## src/rtl/gpio_pkg.sv

```systemverilog
// Shared GPIO register map: output block constants plus the input block's address map
// and the per-bit edge report carried from gpio_in_bit to gpio_in_ip.
package gpio_pkg;

  // GPIO output block register map
  localparam logic [1:0] GPIO_OUT_ADDR_DATA = 2'd0;
  localparam logic [1:0] GPIO_OUT_ADDR_SET  = 2'd1;
  localparam logic [1:0] GPIO_OUT_ADDR_CLR  = 2'd2;
  localparam logic [1:0] GPIO_OUT_ADDR_DIR  = 2'd3;

  // GPIO input block register map
  localparam logic [1:0] ADDR_DATA    = 2'd0;
  localparam logic [1:0] ADDR_STATUS  = 2'd1;
  localparam logic [1:0] ADDR_RISE_EN = 2'd2;
  localparam logic [1:0] ADDR_FALL_EN = 2'd3;

  localparam int DBNC_CNT_W = 8;

  typedef struct packed {
    logic rise;
    logic fall;
  } edge_t;

endpackage

```

## src/rtl/gpio_in_bit.sv

```systemverilog
// One input pin: two-flop synchronizer, optional debounce (GPIO_IN_DEBOUNCE_EN) and
// edge detection; edges are reported in the cycle before level_o takes the new value.
module gpio_in_bit
  import gpio_pkg::*;
#(
  parameter int DEBOUNCE_CYCLES = 4
) (
  input  logic  clk,
  input  logic  resetn,
  input  logic  pin_i,
  output logic  level_o,
  output edge_t edge_o
);

  if (DEBOUNCE_CYCLES < 2 || DEBOUNCE_CYCLES > 255) begin : g_bad_cfg
    $error("gpio_in_bit: DEBOUNCE_CYCLES out of range 2..255");
  end

  logic s1_q, s2_q;
  logic data_q, data_d;

  always_ff @(posedge clk) begin
    if (!resetn) begin
      s1_q   <= 1'b0;
      s2_q   <= 1'b0;
      data_q <= 1'b0;
    end else begin
      s1_q   <= pin_i;
      s2_q   <= s1_q;
      data_q <= data_d;
    end
  end

`ifdef GPIO_IN_DEBOUNCE_EN
  logic [DBNC_CNT_W-1:0] cnt_q, cnt_d;

  // Counter runs only while the synchronized pin disagrees with the accepted level.
  always_comb begin
    cnt_d  = '0;
    data_d = data_q;
    if (s2_q != data_q) begin
      if (cnt_q == DBNC_CNT_W'(DEBOUNCE_CYCLES - 1)) begin
        data_d = s2_q;
      end else begin
        cnt_d = cnt_q + DBNC_CNT_W'(1);
      end
    end
  end

  always_ff @(posedge clk) begin
    if (!resetn) begin
      cnt_q <= '0;
    end else begin
      cnt_q <= cnt_d;
    end
  end
`else
  assign data_d = s2_q;
`endif

  assign level_o     = data_q;
  assign edge_o.rise = data_d & ~data_q;
  assign edge_o.fall = ~data_d & data_q;

endmodule

```

## src/rtl/gpio_in_ip.sv

```systemverilog
// GPIO input block: per-pin conditioning in gpio_in_bit, sticky W1C event status,
// rise/fall enables, combinational read mux and level irq. Debounce via GPIO_IN_DEBOUNCE_EN.
module gpio_in_ip
  import gpio_pkg::*;
#(
  parameter int WIDTH           = 32,
  parameter int DEBOUNCE_CYCLES = 4
) (
  input  logic             clk,
  input  logic             resetn,
  input  logic             write_en,
  input  logic             read_en,
  input  logic [1:0]       addr,
  input  logic [31:0]      wdata,
  output logic [31:0]      rdata,
  input  logic [WIDTH-1:0] gpio_in,
  output logic             irq
);

  if (WIDTH < 1 || WIDTH > 32) begin : g_bad_cfg
    $error("gpio_in_ip: WIDTH out of range 1..32");
  end

  logic [WIDTH-1:0] data_w, rise_w, fall_w;
  logic [WIDTH-1:0] status_q, status_d;
  logic [WIDTH-1:0] rise_en_q, rise_en_d;
  logic [WIDTH-1:0] fall_en_q, fall_en_d;
  edge_t            edge_w [WIDTH];
  logic             unused_wdata;

  assign unused_wdata = ^wdata;

  for (genvar gi = 0; gi < WIDTH; gi++) begin : g_bit
    gpio_in_bit #(
      .DEBOUNCE_CYCLES(DEBOUNCE_CYCLES)
    ) u_bit (
      .clk    (clk),
      .resetn (resetn),
      .pin_i  (gpio_in[gi]),
      .level_o(data_w[gi]),
      .edge_o (edge_w[gi])
    );
    assign rise_w[gi] = edge_w[gi].rise;
    assign fall_w[gi] = edge_w[gi].fall;
  end

  // Hardware set is OR-ed in after the W1C mask so a same-cycle set wins.
  always_comb begin
    status_d  = status_q;
    rise_en_d = rise_en_q;
    fall_en_d = fall_en_q;
    if (write_en) begin
      case (addr)
        ADDR_STATUS:  status_d  = status_q & ~wdata[WIDTH-1:0];
        ADDR_RISE_EN: rise_en_d = wdata[WIDTH-1:0];
        ADDR_FALL_EN: fall_en_d = wdata[WIDTH-1:0];
        default:      ;
      endcase
    end
    status_d = status_d | (rise_w & rise_en_q) | (fall_w & fall_en_q);
  end

  always_ff @(posedge clk) begin
    if (!resetn) begin
      status_q  <= '0;
      rise_en_q <= '0;
      fall_en_q <= '0;
    end else begin
      status_q  <= status_d;
      rise_en_q <= rise_en_d;
      fall_en_q <= fall_en_d;
    end
  end

  always_comb begin
    rdata = '0;
    if (read_en) begin
      case (addr)
        ADDR_DATA:    rdata[WIDTH-1:0] = data_w;
        ADDR_STATUS:  rdata[WIDTH-1:0] = status_q;
        ADDR_RISE_EN: rdata[WIDTH-1:0] = rise_en_q;
        default:      rdata[WIDTH-1:0] = fall_en_q;
      endcase
    end
  end

  assign irq = |status_q;

endmodule

```

## config.mk

```make
export PLATFORM = asap7
export DESIGN_NAME = gpio_in_ip
export DESIGN_NICKNAME = d
export VERILOG_FILES = /design/src/rtl/gpio_pkg.sv /design/src/rtl/gpio_in_bit.sv /design/src/rtl/gpio_in_ip.sv
export SDC_FILE = /design/constraint.sdc
export NUM_CORES = 1
export LEC_CHECK = 0
export BUFFER_PORTS_ARGS = -buffer_cell BUFx3_ASAP7_75t_R
export CAP_MARGIN = 20
export CORE_MARGIN = 1
export CORE_UTILIZATION = 64
export CORNER = BC
export DETAILED_ROUTE_END_ITERATION = 10
export GPL_TIMING_DRIVEN = 0
export PLACE_DENSITY = 0.94
export SYNTH_ARGS = -nofsm -noshare
export SYNTH_HDL_FRONTEND = slang
export SYNTH_SLANG_ARGS = --single-unit
```

## constraint.sdc

```tcl
# times in ps, capacitances in fF
create_clock -name clk -period 230 [get_ports clk]
set_input_delay 46 -clock clk [delete_from_list [all_inputs] [get_ports clk]]
set_output_delay 46 -clock clk [all_outputs]
set_load 0.5 [all_outputs]
```

## Word level (Yosys, flattened, before mapping)

Cells that the tools add are included.

| storage, ports and cells | value |
|---|---|
| register bits after elaboration | 192 |
| bits in latches | 0 |
| RAM bits | 0 |
| memory bits (read-only) | 0 |
| input port bits | 70 |
| output and inout bits | 33 |
| word-level logic and storage cells | 244 |
| memories | 0 |

| operators by class | value |
|---|---|
| add/subtract/negate cells | 0 |
| multipliers | 0 |
| div/mod/pow operators | 0 |
| magnitude comparators | 0 |
| eq/ne operators | 3 |
| shift operators | 0 |
| multiplexer cells | 4 |
| bitwise logic cells | 134 |
| reductions and logical operators | 4 |

Operators by type and width:

| kind | count |
|---|---|
| 32-bit bitwise AND | 3 |
| 32-bit 2-to-1 mux | 3 |
| 32-bit one-hot mux with 3 select lines | 1 |
| 1-bit bitwise AND | 64 |
| 1-bit inverter | 64 |
| 32-bit OR | 2 |
| 32-bit inverter | 1 |
| 32-bit OR reduction | 1 |
| 2-bit == test, second input constant | 2 |
| 2-bit AND reduction | 2 |
| 2-bit by 1-bit == test with 1-bit output, second input constant | 1 |
| 2-bit zero test | 1 |

## Longest topological paths before layout

Gate-level depths: netlist (run 1).

| depth | value |
|---|---|
| depth in word-level cells | 6 |
| gate-level depth with buffers | 6 |
| gate-level depth less buffers | 3 |

## By module

A second synthesis (run 1) with hierarchy kept.

| second synthesis, totals | value |
|---|---|
| cell total of the unflattened synthesis | 932 |
| area, all modules | 125.723 sq um |

By module, submodules not included:

| module | instances | cells an instance | area an instance (sq um) | sequential area each (sq um) |
|---|---|---|---|---|
| gpio_in_ip | 1 | 580 | 75.801 | 27.994 |
| gpio_in_bit | 32 | 11 | 1.560 | 0.875 |

## Worst setup path before layout (run 1)

Ideal clock, no wire load.

| timing path | value |
|---|---|
| kind | in2out |
| start | in addr[0] |
| end | out rdata[26] |
| arrival time | 140.2 ps |
| required time | 184.0 ps |
| slack | 43.8 ps |
| stages on the path | 6 |
| buffers on the path | 3 |
| cell sequence | BUFx6f > BUFx12f > BUFx4f > NAND2x1 > OA211x2 > OA21x2 |

| on the way | value |
|---|---|
| cells in the longest elaborated chain, start to end | 3 |
| elaborated cells between the ends (all ways) | 5 |
| those cells by class | eq/ne (2); mux (2); reduce/logical (1) |

RTL lines:

| element | RTL line | source |
|---|---|---|
| start: declaration | gpio_in_ip.sv:13 | `input logic [1:0] addr,` |
| 2-bit == test, or another cell as far along | gpio_in_ip.sv:78 | `case (addr)` |
| 32-bit one-hot mux with 3 select lines (*) | gpio_in_ip.sv:78 |  |
| 32-bit 2-to-1 mux (*) | gpio_in_ip.sv:77 | `if (read_en) begin` |
| end: declaration | gpio_in_ip.sv:15 | `output logic [31:0] rdata,` |

Mark *: on every way between the ends. The rest lies on a longest branch, timed or not.

## Final worst setup path (run 1)

| timing path | value |
|---|---|
| start | reg status_q[12] |
| end | out irq |

| on the way | value |
|---|---|
| cells in the longest elaborated chain, start to end | 1 |

RTL lines:

| element | RTL line | source |
|---|---|---|
| start: declaration | gpio_in_ip.sv:25 | `logic [WIDTH-1:0] status_q, status_d;` |
| start signal: assignment | gpio_in_ip.sv:69 | `status_q <= status_d;` |
| 32-bit OR reduction | gpio_in_ip.sv:87 | `assign irq = \|status_q;` |
| end: declaration | gpio_in_ip.sv:17 | `output logic irq` |

Every way passes these cells.

==> results of run 1 <==
-- cells by family after synthesis --
| group | share of synthesized area [%] |
|---|---|
| AO/OA/AOI/OAI | 24.11 |
| AND/OR/NAND/NOR | 22.46 |
| flip-flops | 42.16 |
| buffers and inverters | 11.26 |
-- metrics by stage --
stage	hold WS (ps)	TNS (ps)	utilization [%]	setup WS (ps)	instances
after floorplan	41.28	0	-	43.80	1018
after global routing	0.3647	-91.35	75.83	-9.454	1312
after detailed placement	41.52	0	70.36	13.14	1224
after CTS	0.3907	-9.713	75.15	-5.206	1295
after global placement	41.41	0	70.36	13.63	1224
final	2.214	-18.94	75.83	-4.944	1312
-- final cells by class --
type                       count  area, sq um
buffer                        70        6.386
clock buffer                  24        5.380
clock inverter                 8        1.502
fill                         820        49.67
inverter                     195        8.573
multi-input combinational    561        61.85
sequential                   192        55.99
tap                          106        3.091
timing repair buffer         156        13.11
-- power by group through the flow --
stage | clock (mW) | combinational (mW) | sequential [mW]
after global placement | 0 | 0.368 | 1.38
after global routing | 1.24 | 0.411 | 1.35
after CTS | 1.20 | 0.390 | 1.35
after floorplan | 0 | 0.267 | 1.38
after detailed placement | 0 | 0.373 | 1.39
final | 1.21 | 0.398 | 1.35
-- critical path, stage by stage (launching register included) --
cell and delay [ps]:
DFFHQNx1 45, AND4x1 27, NAND2x1 8, OR4x1 29, BUFx3 14
-- routing by layer --
layer  up-vias  wire length, um  part of all wire (%)
M3         866             1549                    51
M7           -                0                     0
M6           0                0                     0
M1        3680                -                     -
M5           0              103                   3.4
M2        5094              937                    31
M4         117              434                    14
-- sequential cells by signal (all words and copies together), names as in the netlist --
signal / count
g_bit.u_bit.s1_q: 32
rise_en_q: 32
g_bit.u_bit.level_o: 32
fall_en_q: 32
g_bit.u_bit.data_d: 32
status_q: 32
-- worst paths after layout --
check	slack [ps]	to	cells past startpoint	start
worst max-delay path	-5	irq	4	status_q[12]
worst min-delay path	2	fall_en_q[6]	2	wdata[6]
worst max register to register	104	status_q[15]	5	status_q[15]
worst min register to register	39	g_bit[7].u_bit.data_d	2	g_bit[7].u_bit.s1_q
-- placed cells by master (no fill, tap or decap), drive strengths merged, types with 3 or more instances in the layout --
cell type  instances
CKINVDC            3
BUF              250
INV              200
OA21              32
NAND2            132
NOR2               3
OA211            128
AND2              97
AND4               8
OR3               32
AND3              62
OA31              62
DFFHQN           192
-- timing repair --
item	4_1_cts	5_1_grt
hold buffers	32	5
setup buffers	7	12
endpoints found under the setup margin	1	8
pin swaps	3	5
endpoints found under the hold margin	32	5
==> flow_summary.ini, run 1 <==
[placed_design]
dp_hpwl_mm = 2.057
post_dp_cell_area_sq_um = 144.6
place.gp.congestion = 0.5729
io_buffers = 100

[drt]
final_antenna_net_count = 0
dr.pass1.iters = 4
viasPerCell = 7.437
drt_iter0_drc = 265
drt_drc_violations_left = 0
drt-total-wl_mm = 3.024
routedWlPerCell_um = 2.305
vias = 9757

[sta]
fin_crit_sh_pct = 102.1
drv_slew = 0
max_slew_margin_pct = 84.51
rsz0062_at_grt = yes
fin_crit_ps = 234.9
tightest_slew_ps = 49.56
fin_ws_ps = -4.944
clock_skew_ps = 5.287
finalHoldViolations = 0
finalSetupViolations = 9
max_freq_ghz = 4.256

[cts]
cts_resized = 0
clk_latency_ps = 65
h-tree-depth = 4
cts-root-buf = BUFx4
cts_buffers = 17
cts_buffer_depth = 2
cts_tree = done
clk_pin_slew_ps = 18
clock-sinks = 192

[synthesis]
ys_seq_area_share_pct = 42.16
synth_nets = 1088
synth_most_common_cell = INVx1
synth_top_area_share_pct = 42.16
synth.avg_cell_area_sq_um = 0.1304
synthDistinctLibCells = 21
yosys-top-cells-count = 193 x INVx1, 192 x DFFHQNx1, 132 x NAND2x1, 128 x OA211x2, 97 x AND2x2
synth.area.top_cells = DFFHQNx1 42%, OA211x2 11%, OA31x2 10%
async_reset_ff_share_pct = 0
ys_seq_elements = 192
synthFlopType = DFFHQNx1
yosysWarnings = 1
syn_area_sq_um = 132.8
synthCells = 1018
synth_top_area_cell = DFFHQNx1

[global_route]
grt_use_m2_pct = 29.42
grt_pass1_wl_mm = 4.574
use_m4_pct = 3.485
grt_max_degree = 18
use_m3_pct = 29.91
grt_pass1_vias = 9142
grt_usage_pct = 13.71
grt-busiest-layer = M3
grt-ovfl-total = 0

[power]
ir_drop_v = 0.007630
p_leak_nw = 104.1
p_sw_uw = 739.8
p_comb_share_pct = 13.5
seq_power_share_pct = 45.6
power_density_nw_per_um2 = 18940
p_sw_share_pct = 25.07
total_power_mw = 2.952
clkPwrFrac_pct = 40.9
intPower_mw = 2.212

[critical_path]
cp-end-kind = primary output
worstSetupPathType = reg -> out
critical_path_required_ps = 184
arrival_ps = 189
start_kind = flip-flop
worst-path-max-fanout = 3

[die]
ios = 103
start_util_pct = 64.61
die_area_sq_um = 269.1
dieHeight_um = 16.40
coreArea_sq_um = 205.5
die_w_um = 16.40
row_count = 53

[finish]
antenna-diode-count = 0
drive_gt1_share_pct = 48.09
nets = 1263
syn_to_final_growth_pct = 17.38
final_area_sq_um = 155.9

[worst_hold_path]
hold_class = in -> reg

[status]
violations = setup timing
run_status = finished, violations left

[job]
maxCapViolations = 0
Power figures use the tool's default switching activity.
==> inputs of run 2 (changes only) <==
--- a/config.mk
+++ b/config.mk
@@ -8,11 +8,11 @@
 export BUFFER_PORTS_ARGS = -buffer_cell BUFx3_ASAP7_75t_R
 export CAP_MARGIN = 20
 export CORE_MARGIN = 1
-export CORE_UTILIZATION = 64
+export CORE_UTILIZATION = 54
 export CORNER = BC
 export DETAILED_ROUTE_END_ITERATION = 10
 export GPL_TIMING_DRIVEN = 0
-export PLACE_DENSITY = 0.94
+export PLACE_DENSITY = 0.85
 export SYNTH_ARGS = -nofsm -noshare
 export SYNTH_HDL_FRONTEND = slang
 export SYNTH_SLANG_ARGS = --single-unit
==> constraint.sdc (replaced) <==
# times in ps, capacitances in fF
create_clock -name clk -period 200 [get_ports clk]
set_input_delay 40 -clock clk [delete_from_list [all_inputs] [get_ports clk]]
set_output_delay 40 -clock clk [all_outputs]
set_load 0.5 [all_outputs]
==> flow_summary.ini, run 2 (synthesis results as in run 1) <==
[status]
run_status = finished, violations left
violations = setup timing

[finish]
nets = 1344
final_core_util_pct = 67.20
final_cell_mix = 193 x INVx1, 192 x DFFHQNx1, 147 x BUFx3
stdcell_count = 1401
final_common_cell = INVx1
antenna-diode-count = 0
drive_gt1_share_pct = 51.36
n_fill_cell = 1087
syn_to_final_growth_pct = 21.54

[drt]
vias = 9800
routedWlPerCell_um = 2.168
viasPerCell = 6.995
drt_iter0_drc = 250
drt-total-wl_mm = 3.037
drt_drc_violations_left = 0
dr.pass1.iters = 4
final_antenna_net_count = 0

[die]
ios = 103
die_area_sq_um = 312.6
row_count = 57
dieHeight_um = 17.68
start_util_pct = 55.29
die_w_um = 17.68
coreArea_sq_um = 240.2

[critical_path]
worst-path-stages = 4
startpoint = status_q[31]
worstSetupPathType = reg -> out
worst-path-max-fanout = 3
crit_buf_inv = 1
start_kind = flip-flop
worst_r2r_path_depth = 5
cp_slowest_stage_delay_ps = 46
arrival_ps = 190
cp-end-kind = primary output
cp_top_family = simple AND/OR/NAND/NOR gates
critical_path_required_ps = 160
r2r-start = status_q[8]
path_cells = AND4x1 > NAND2x1 > OR4x1 > BUFx3
cpMaxStageDelayCell = DFFHQNx1

[sta]
fin_crit_sh_pct = 114.8
rsz0062_at_grt = yes
fin_crit_ps = 229.7
max_freq_ghz = 4.354
clock_skew_ps = 5.424
finalHoldViolations = 0
fin_ws_ps = -29.67
finalSetupViolations = 33
max_slew_margin_pct = 83.39
drv_slew = 0
tightest_slew_ps = 53.15

[cts]
cts_buffer_depth = 2
clk_pin_slew_ps = 16
clk_latency_ps = 65
cts-root-buf = BUFx4
cts_tree = done
cts_buffers = 17
clock-sinks = 192
h-tree-depth = 4

[placed_design]
place_worst_setup_slack_ps = -6.573
place.gp.congestion = 0.5734
dp_hpwl_mm = 2.084
placed_cells = 1232
io_buffers = 100

[global_route]
grt_pass1_vias = 9231
grt-ovfl-total = 0
grt_usage_pct = 11.59
grt_pass1_wl_mm = 4.634
grt_max_degree = 17

[power]
p_comb_share_pct = 14.9
power_density_nw_per_um2 = 20650
ir_drop_v = 0.007468
intPower_mw = 2.505
p_sw_share_pct = 24.84
p_sw_uw = 827.9
seq_power_share_pct = 46.3
clkPwrFrac_pct = 38.8
p_leak_nw = 109.0

[job]
maxCapViolations = 0

[worst_hold_path]
hold_class = in -> reg
hp-start = resetn
holdPathStages = 2
run 2: cell count changes in the layout (fill, tap and decap cells not counted):
cell | previous run | this run
BUFx2 | 85 | 145
CKINVDCx5p33 | 2 | 1
CKINVDCx6p67 | 1 | 0
INVx3 | 2 | 3
BUFx24 | 3 | 1
BUFx3 | 125 | 147
BUFx12 | 2 | 4
run 2: per-stage QoR:
step | instance area [sq um] | hold WS (ps) | total power [mW] | setup TNS [ps]
6_report | 161.4 | 5.879 | 3.333 | -612.5
4_1_cts | 160.4 | 4.210 | 3.326 | -529.8
3_3_place_gp | 144.9 | 41.56 | 2.019 | -126.5
5_1_grt | 161.4 | 3.886 | 3.388 | -796.2
2_1_floorplan | 132.8 | 41.28 | 1.896 | 0
3_5_place_dp | 144.9 | 41.81 | 2.024 | -133.7
run 2: worst reg2reg max path, stage by stage (launching register included):
cell and delay [ps]:
DFFHQNx1 41, BUFx3 18, BUFx3 12, INVx1 5, OA31x2 21, OA31x2 21
run 2: what timing repair did:
| action | 4_1_cts | 5_1_grt |
|---|---|---|
| setup endpoints to repair | 33 | 33 |
| cloned | 0 | 0 |
| resized for setup | 0 | 0 |
| hold buffers | 96 | 0 |
| setup buffers | 29 | 12 |
| endpoints found under the hold margin | 64 | 0 |
| pin swaps | 18 | 7 |
run 2: power groups by stage:
stage          clock, mW  sequential [mW]  combinational (mW)
6_report            1.29             1.54               0.497
5_1_grt             1.33             1.55               0.515
4_1_cts             1.29             1.54               0.491
3_5_place_dp           0             1.59               0.430
3_3_place_gp           0             1.59               0.426
2_1_floorplan          0             1.59               0.307
run 2: worst paths after layout:
kind / to / slack (ps)
max: irq / -30
min: status_q[31] / 6
max reg2reg: status_q[8] / 77
min reg2reg: g_bit[4].u_bit.data_d / 38
run 2: final cells by class:
class                   count  area, sq um  share of cell area (%)
plain buffers              70        6.386                   3.957
clock buffers              25        5.045                   3.126
flip-flops and latches    192        55.99                   34.69
inverters                 195        8.573                   5.312
well taps                 114        3.324                   2.060
repair buffers            237        19.33                   11.98
multi-input cells         561        61.85                   38.32
clock inverters             7       0.9040                  0.5601
run 2: routing by layer:
| layer | vias up | wire (um) | GRT usage [%] | part of all wire (%) |
|---|---|---|---|---|
| M5 | 0 | 85 | 2.658 | 2.8 |
| M6 | 0 | 0 | 0 | 0 |
| M3 | 705 | 1546 | 24.98 | 51 |
| M4 | 97 | 384 | 3.322 | 13 |
| M7 | - | 0 | 0 | 0 |
| M2 | 5156 | 1019 | 25.13 | 34 |
| M1 | 3842 | - | - | - |
==> inputs of run 3 (changes only) <==
--- a/config.mk
+++ b/config.mk
@@ -13,6 +13,7 @@
 export DETAILED_ROUTE_END_ITERATION = 10
 export GPL_TIMING_DRIVEN = 0
 export PLACE_DENSITY = 0.85
+export SKIP_CTS_REPAIR_TIMING = 1
 export SYNTH_ARGS = -nofsm -noshare
 export SYNTH_HDL_FRONTEND = slang
 export SYNTH_SLANG_ARGS = --single-unit
==> flow_summary.ini, run 3 (synthesis results as in run 1) <==
[power]
p_comb_share_pct = 14.7
p_sw_share_pct = 24.82
power_density_nw_per_um2 = 20780
p_leak_nw = 106.9
ir_drop_v = 0.007609
intPower_mw = 2.503
seq_power_share_pct = 46.4
p_sw_uw = 826.2
total_power_mw = 3.329
clkPwrFrac_pct = 38.8

[drt]
routedWlPerCell_um = 2.164
dr.pass1.iters = 6
viasPerCell = 7.022
final_antenna_net_count = 0
drt_iter0_drc = 227
dr_wl_m4_um = 378
m2_length_mm = 1.021
drt_drc_violations_left = 0
dr_wl_m3_mm = 1.529
drt-total-wl_mm = 3.002
top_layer_used = M5
vias = 9739

[cts]
cts_tree = done
cts_buffer_depth = 2
clock-sinks = 192
h-tree-depth = 4
cts_buffers = 17
clk_latency_ps = 66
clk_pin_slew_ps = 15
cts-root-buf = BUFx4

[global_route]
grt_pass1_wl_mm = 4.379
grt_usage_pct = 11.04
grt-ovfl-total = 0
grt_pass1_vias = 8531
grt_max_degree = 17

[die]
die_w_um = 17.68
ios = 103
start_util_pct = 55.29
coreArea_sq_um = 240.2
row_count = 57
dieHeight_um = 17.68
die_area_sq_um = 312.6

[critical_path]
arrival_ps = 192
worstReg2RegEnd = status_q[7]
cpMaxStageDelayCell = DFFHQNx1
reg2reg_setup_slack_ps = 77
cp-end-kind = primary output
start_kind = flip-flop
critical_path_required_ps = 160
worstSetupPathType = reg -> out
worst_r2r_path_depth = 5
cp_slowest_stage_delay_ps = 47
worst-path-max-fanout = 3
path_cells = AND4x1 > NAND2x1 > OR4x1 > BUFx3
r2r-start = status_q[7]

[sta]
finalHoldViolations = 0
drv_slew = 0
fin_ws_ps = -31.91
rsz0062_at_grt = yes
clock_skew_ps = 6.319
max_slew_margin_pct = 83.81
tns_ps = -564.9
tightest_slew_ps = 51.81
fin_crit_ps = 231.9
max_freq_ghz = 4.312
finalSetupViolations = 33
fin_crit_sh_pct = 116.0

[finish]
n_fill_cell = 1114
antenna-diode-count = 0
final_common_cell = INVx1
drive_gt1_share_pct = 50.82
syn_to_final_growth_pct = 20.62
nets = 1330
multi_input_area_sq_um = 61.85
final_cell_mix = 193 x INVx1, 192 x DFFHQNx1, 145 x BUFx2
seqCellArea_sq_um = 55.99

[placed_design]
io_buffers = 100
place_worst_setup_slack_ps = -6.573
place.gp.congestion = 0.5734
dp_hpwl_mm = 2.084

[status]
run_status = finished, violations left
violations = setup timing

[worst_hold_path]
hold_class = in -> reg
holdPathStages = 3
hp-start = wdata[30]
hold_path_end = fall_en_q[30]

[job]
maxCapViolations = 0
==> run 3: cell count changes in the layout (fill, tap and decap cells not counted) <==
cell | before | now
BUFx3 | 147 | 133
==> run 3: how the worst max path moves through the flow <==
stage	from	end	slack (ps)	cells after the start
floorplan	addr[0]	rdata[26]	26	6
finish	status_q[31]	irq	-32	4
global route	status_q[14]	irq	-36	4
detailed placement	addr[1]	rdata[22]	-7	6
CTS	status_q[23]	irq	-32	4
global placement	addr[1]	rdata[22]	-6	6
==> run 3: worst max-delay path: cells and delay by family (launching register included) <==
kind / cells / cell delay, ps
AND/OR/NAND/NOR: 3 / 64
buffers and inverters: 1 / 15
flip-flops: 1 / 47
==> run 3: area by class of cell <==
cell class / count / share of cell area (%)
repair buffers: 223 / 11.31
well taps: 114 / 2.075
flip-flops and latches: 192 / 34.95
inverters: 195 / 5.352
clock inverters: 7 / 0.5644
clock buffers: 25 / 3.149
plain buffers: 70 / 3.987
multi-input cells: 561 / 38.61
==> run 3: metrics by stage <==
| stage | cell area (sq um) | util (%) | std cells | hold slack (ps) |
|---|---|---|---|---|
| 3_3_place_gp | 144.9 | 60.32 | 1232 | 41.56 |
| 4_1_cts | 150.8 | 62.79 | 1264 | -16.47 |
| 5_1_grt | 160.2 | 66.69 | 1387 | 3.271 |
| 6_report | 160.2 | 66.69 | 1387 | 5.038 |
| 3_5_place_dp | 144.9 | 60.32 | 1232 | 41.81 |
| 2_1_floorplan | 132.8 | - | 1018 | 41.28 |
==> run 3: power groups by stage <==
stage	sequential [mW]	clock [mW]	combinational, mW
after floorplan	1.59	0	0.307
after global placement	1.59	0	0.426
after detailed placement	1.59	0	0.430
after CTS	1.55	1.29	0.432
after global routing	1.55	1.33	0.508
final	1.55	1.29	0.490
==> run 3: layer usage <==
| layer | global-route usage, % | vias up |
|---|---|---|
| M5 | 2.620 | 0 |
| M4 | 3.408 | 89 |
| M2 | 24.42 | 5137 |
| M7 | 0 | - |
| M6 | 0 | 0 |
| M1 | - | 3814 |
| M3 | 23.16 | 699 |
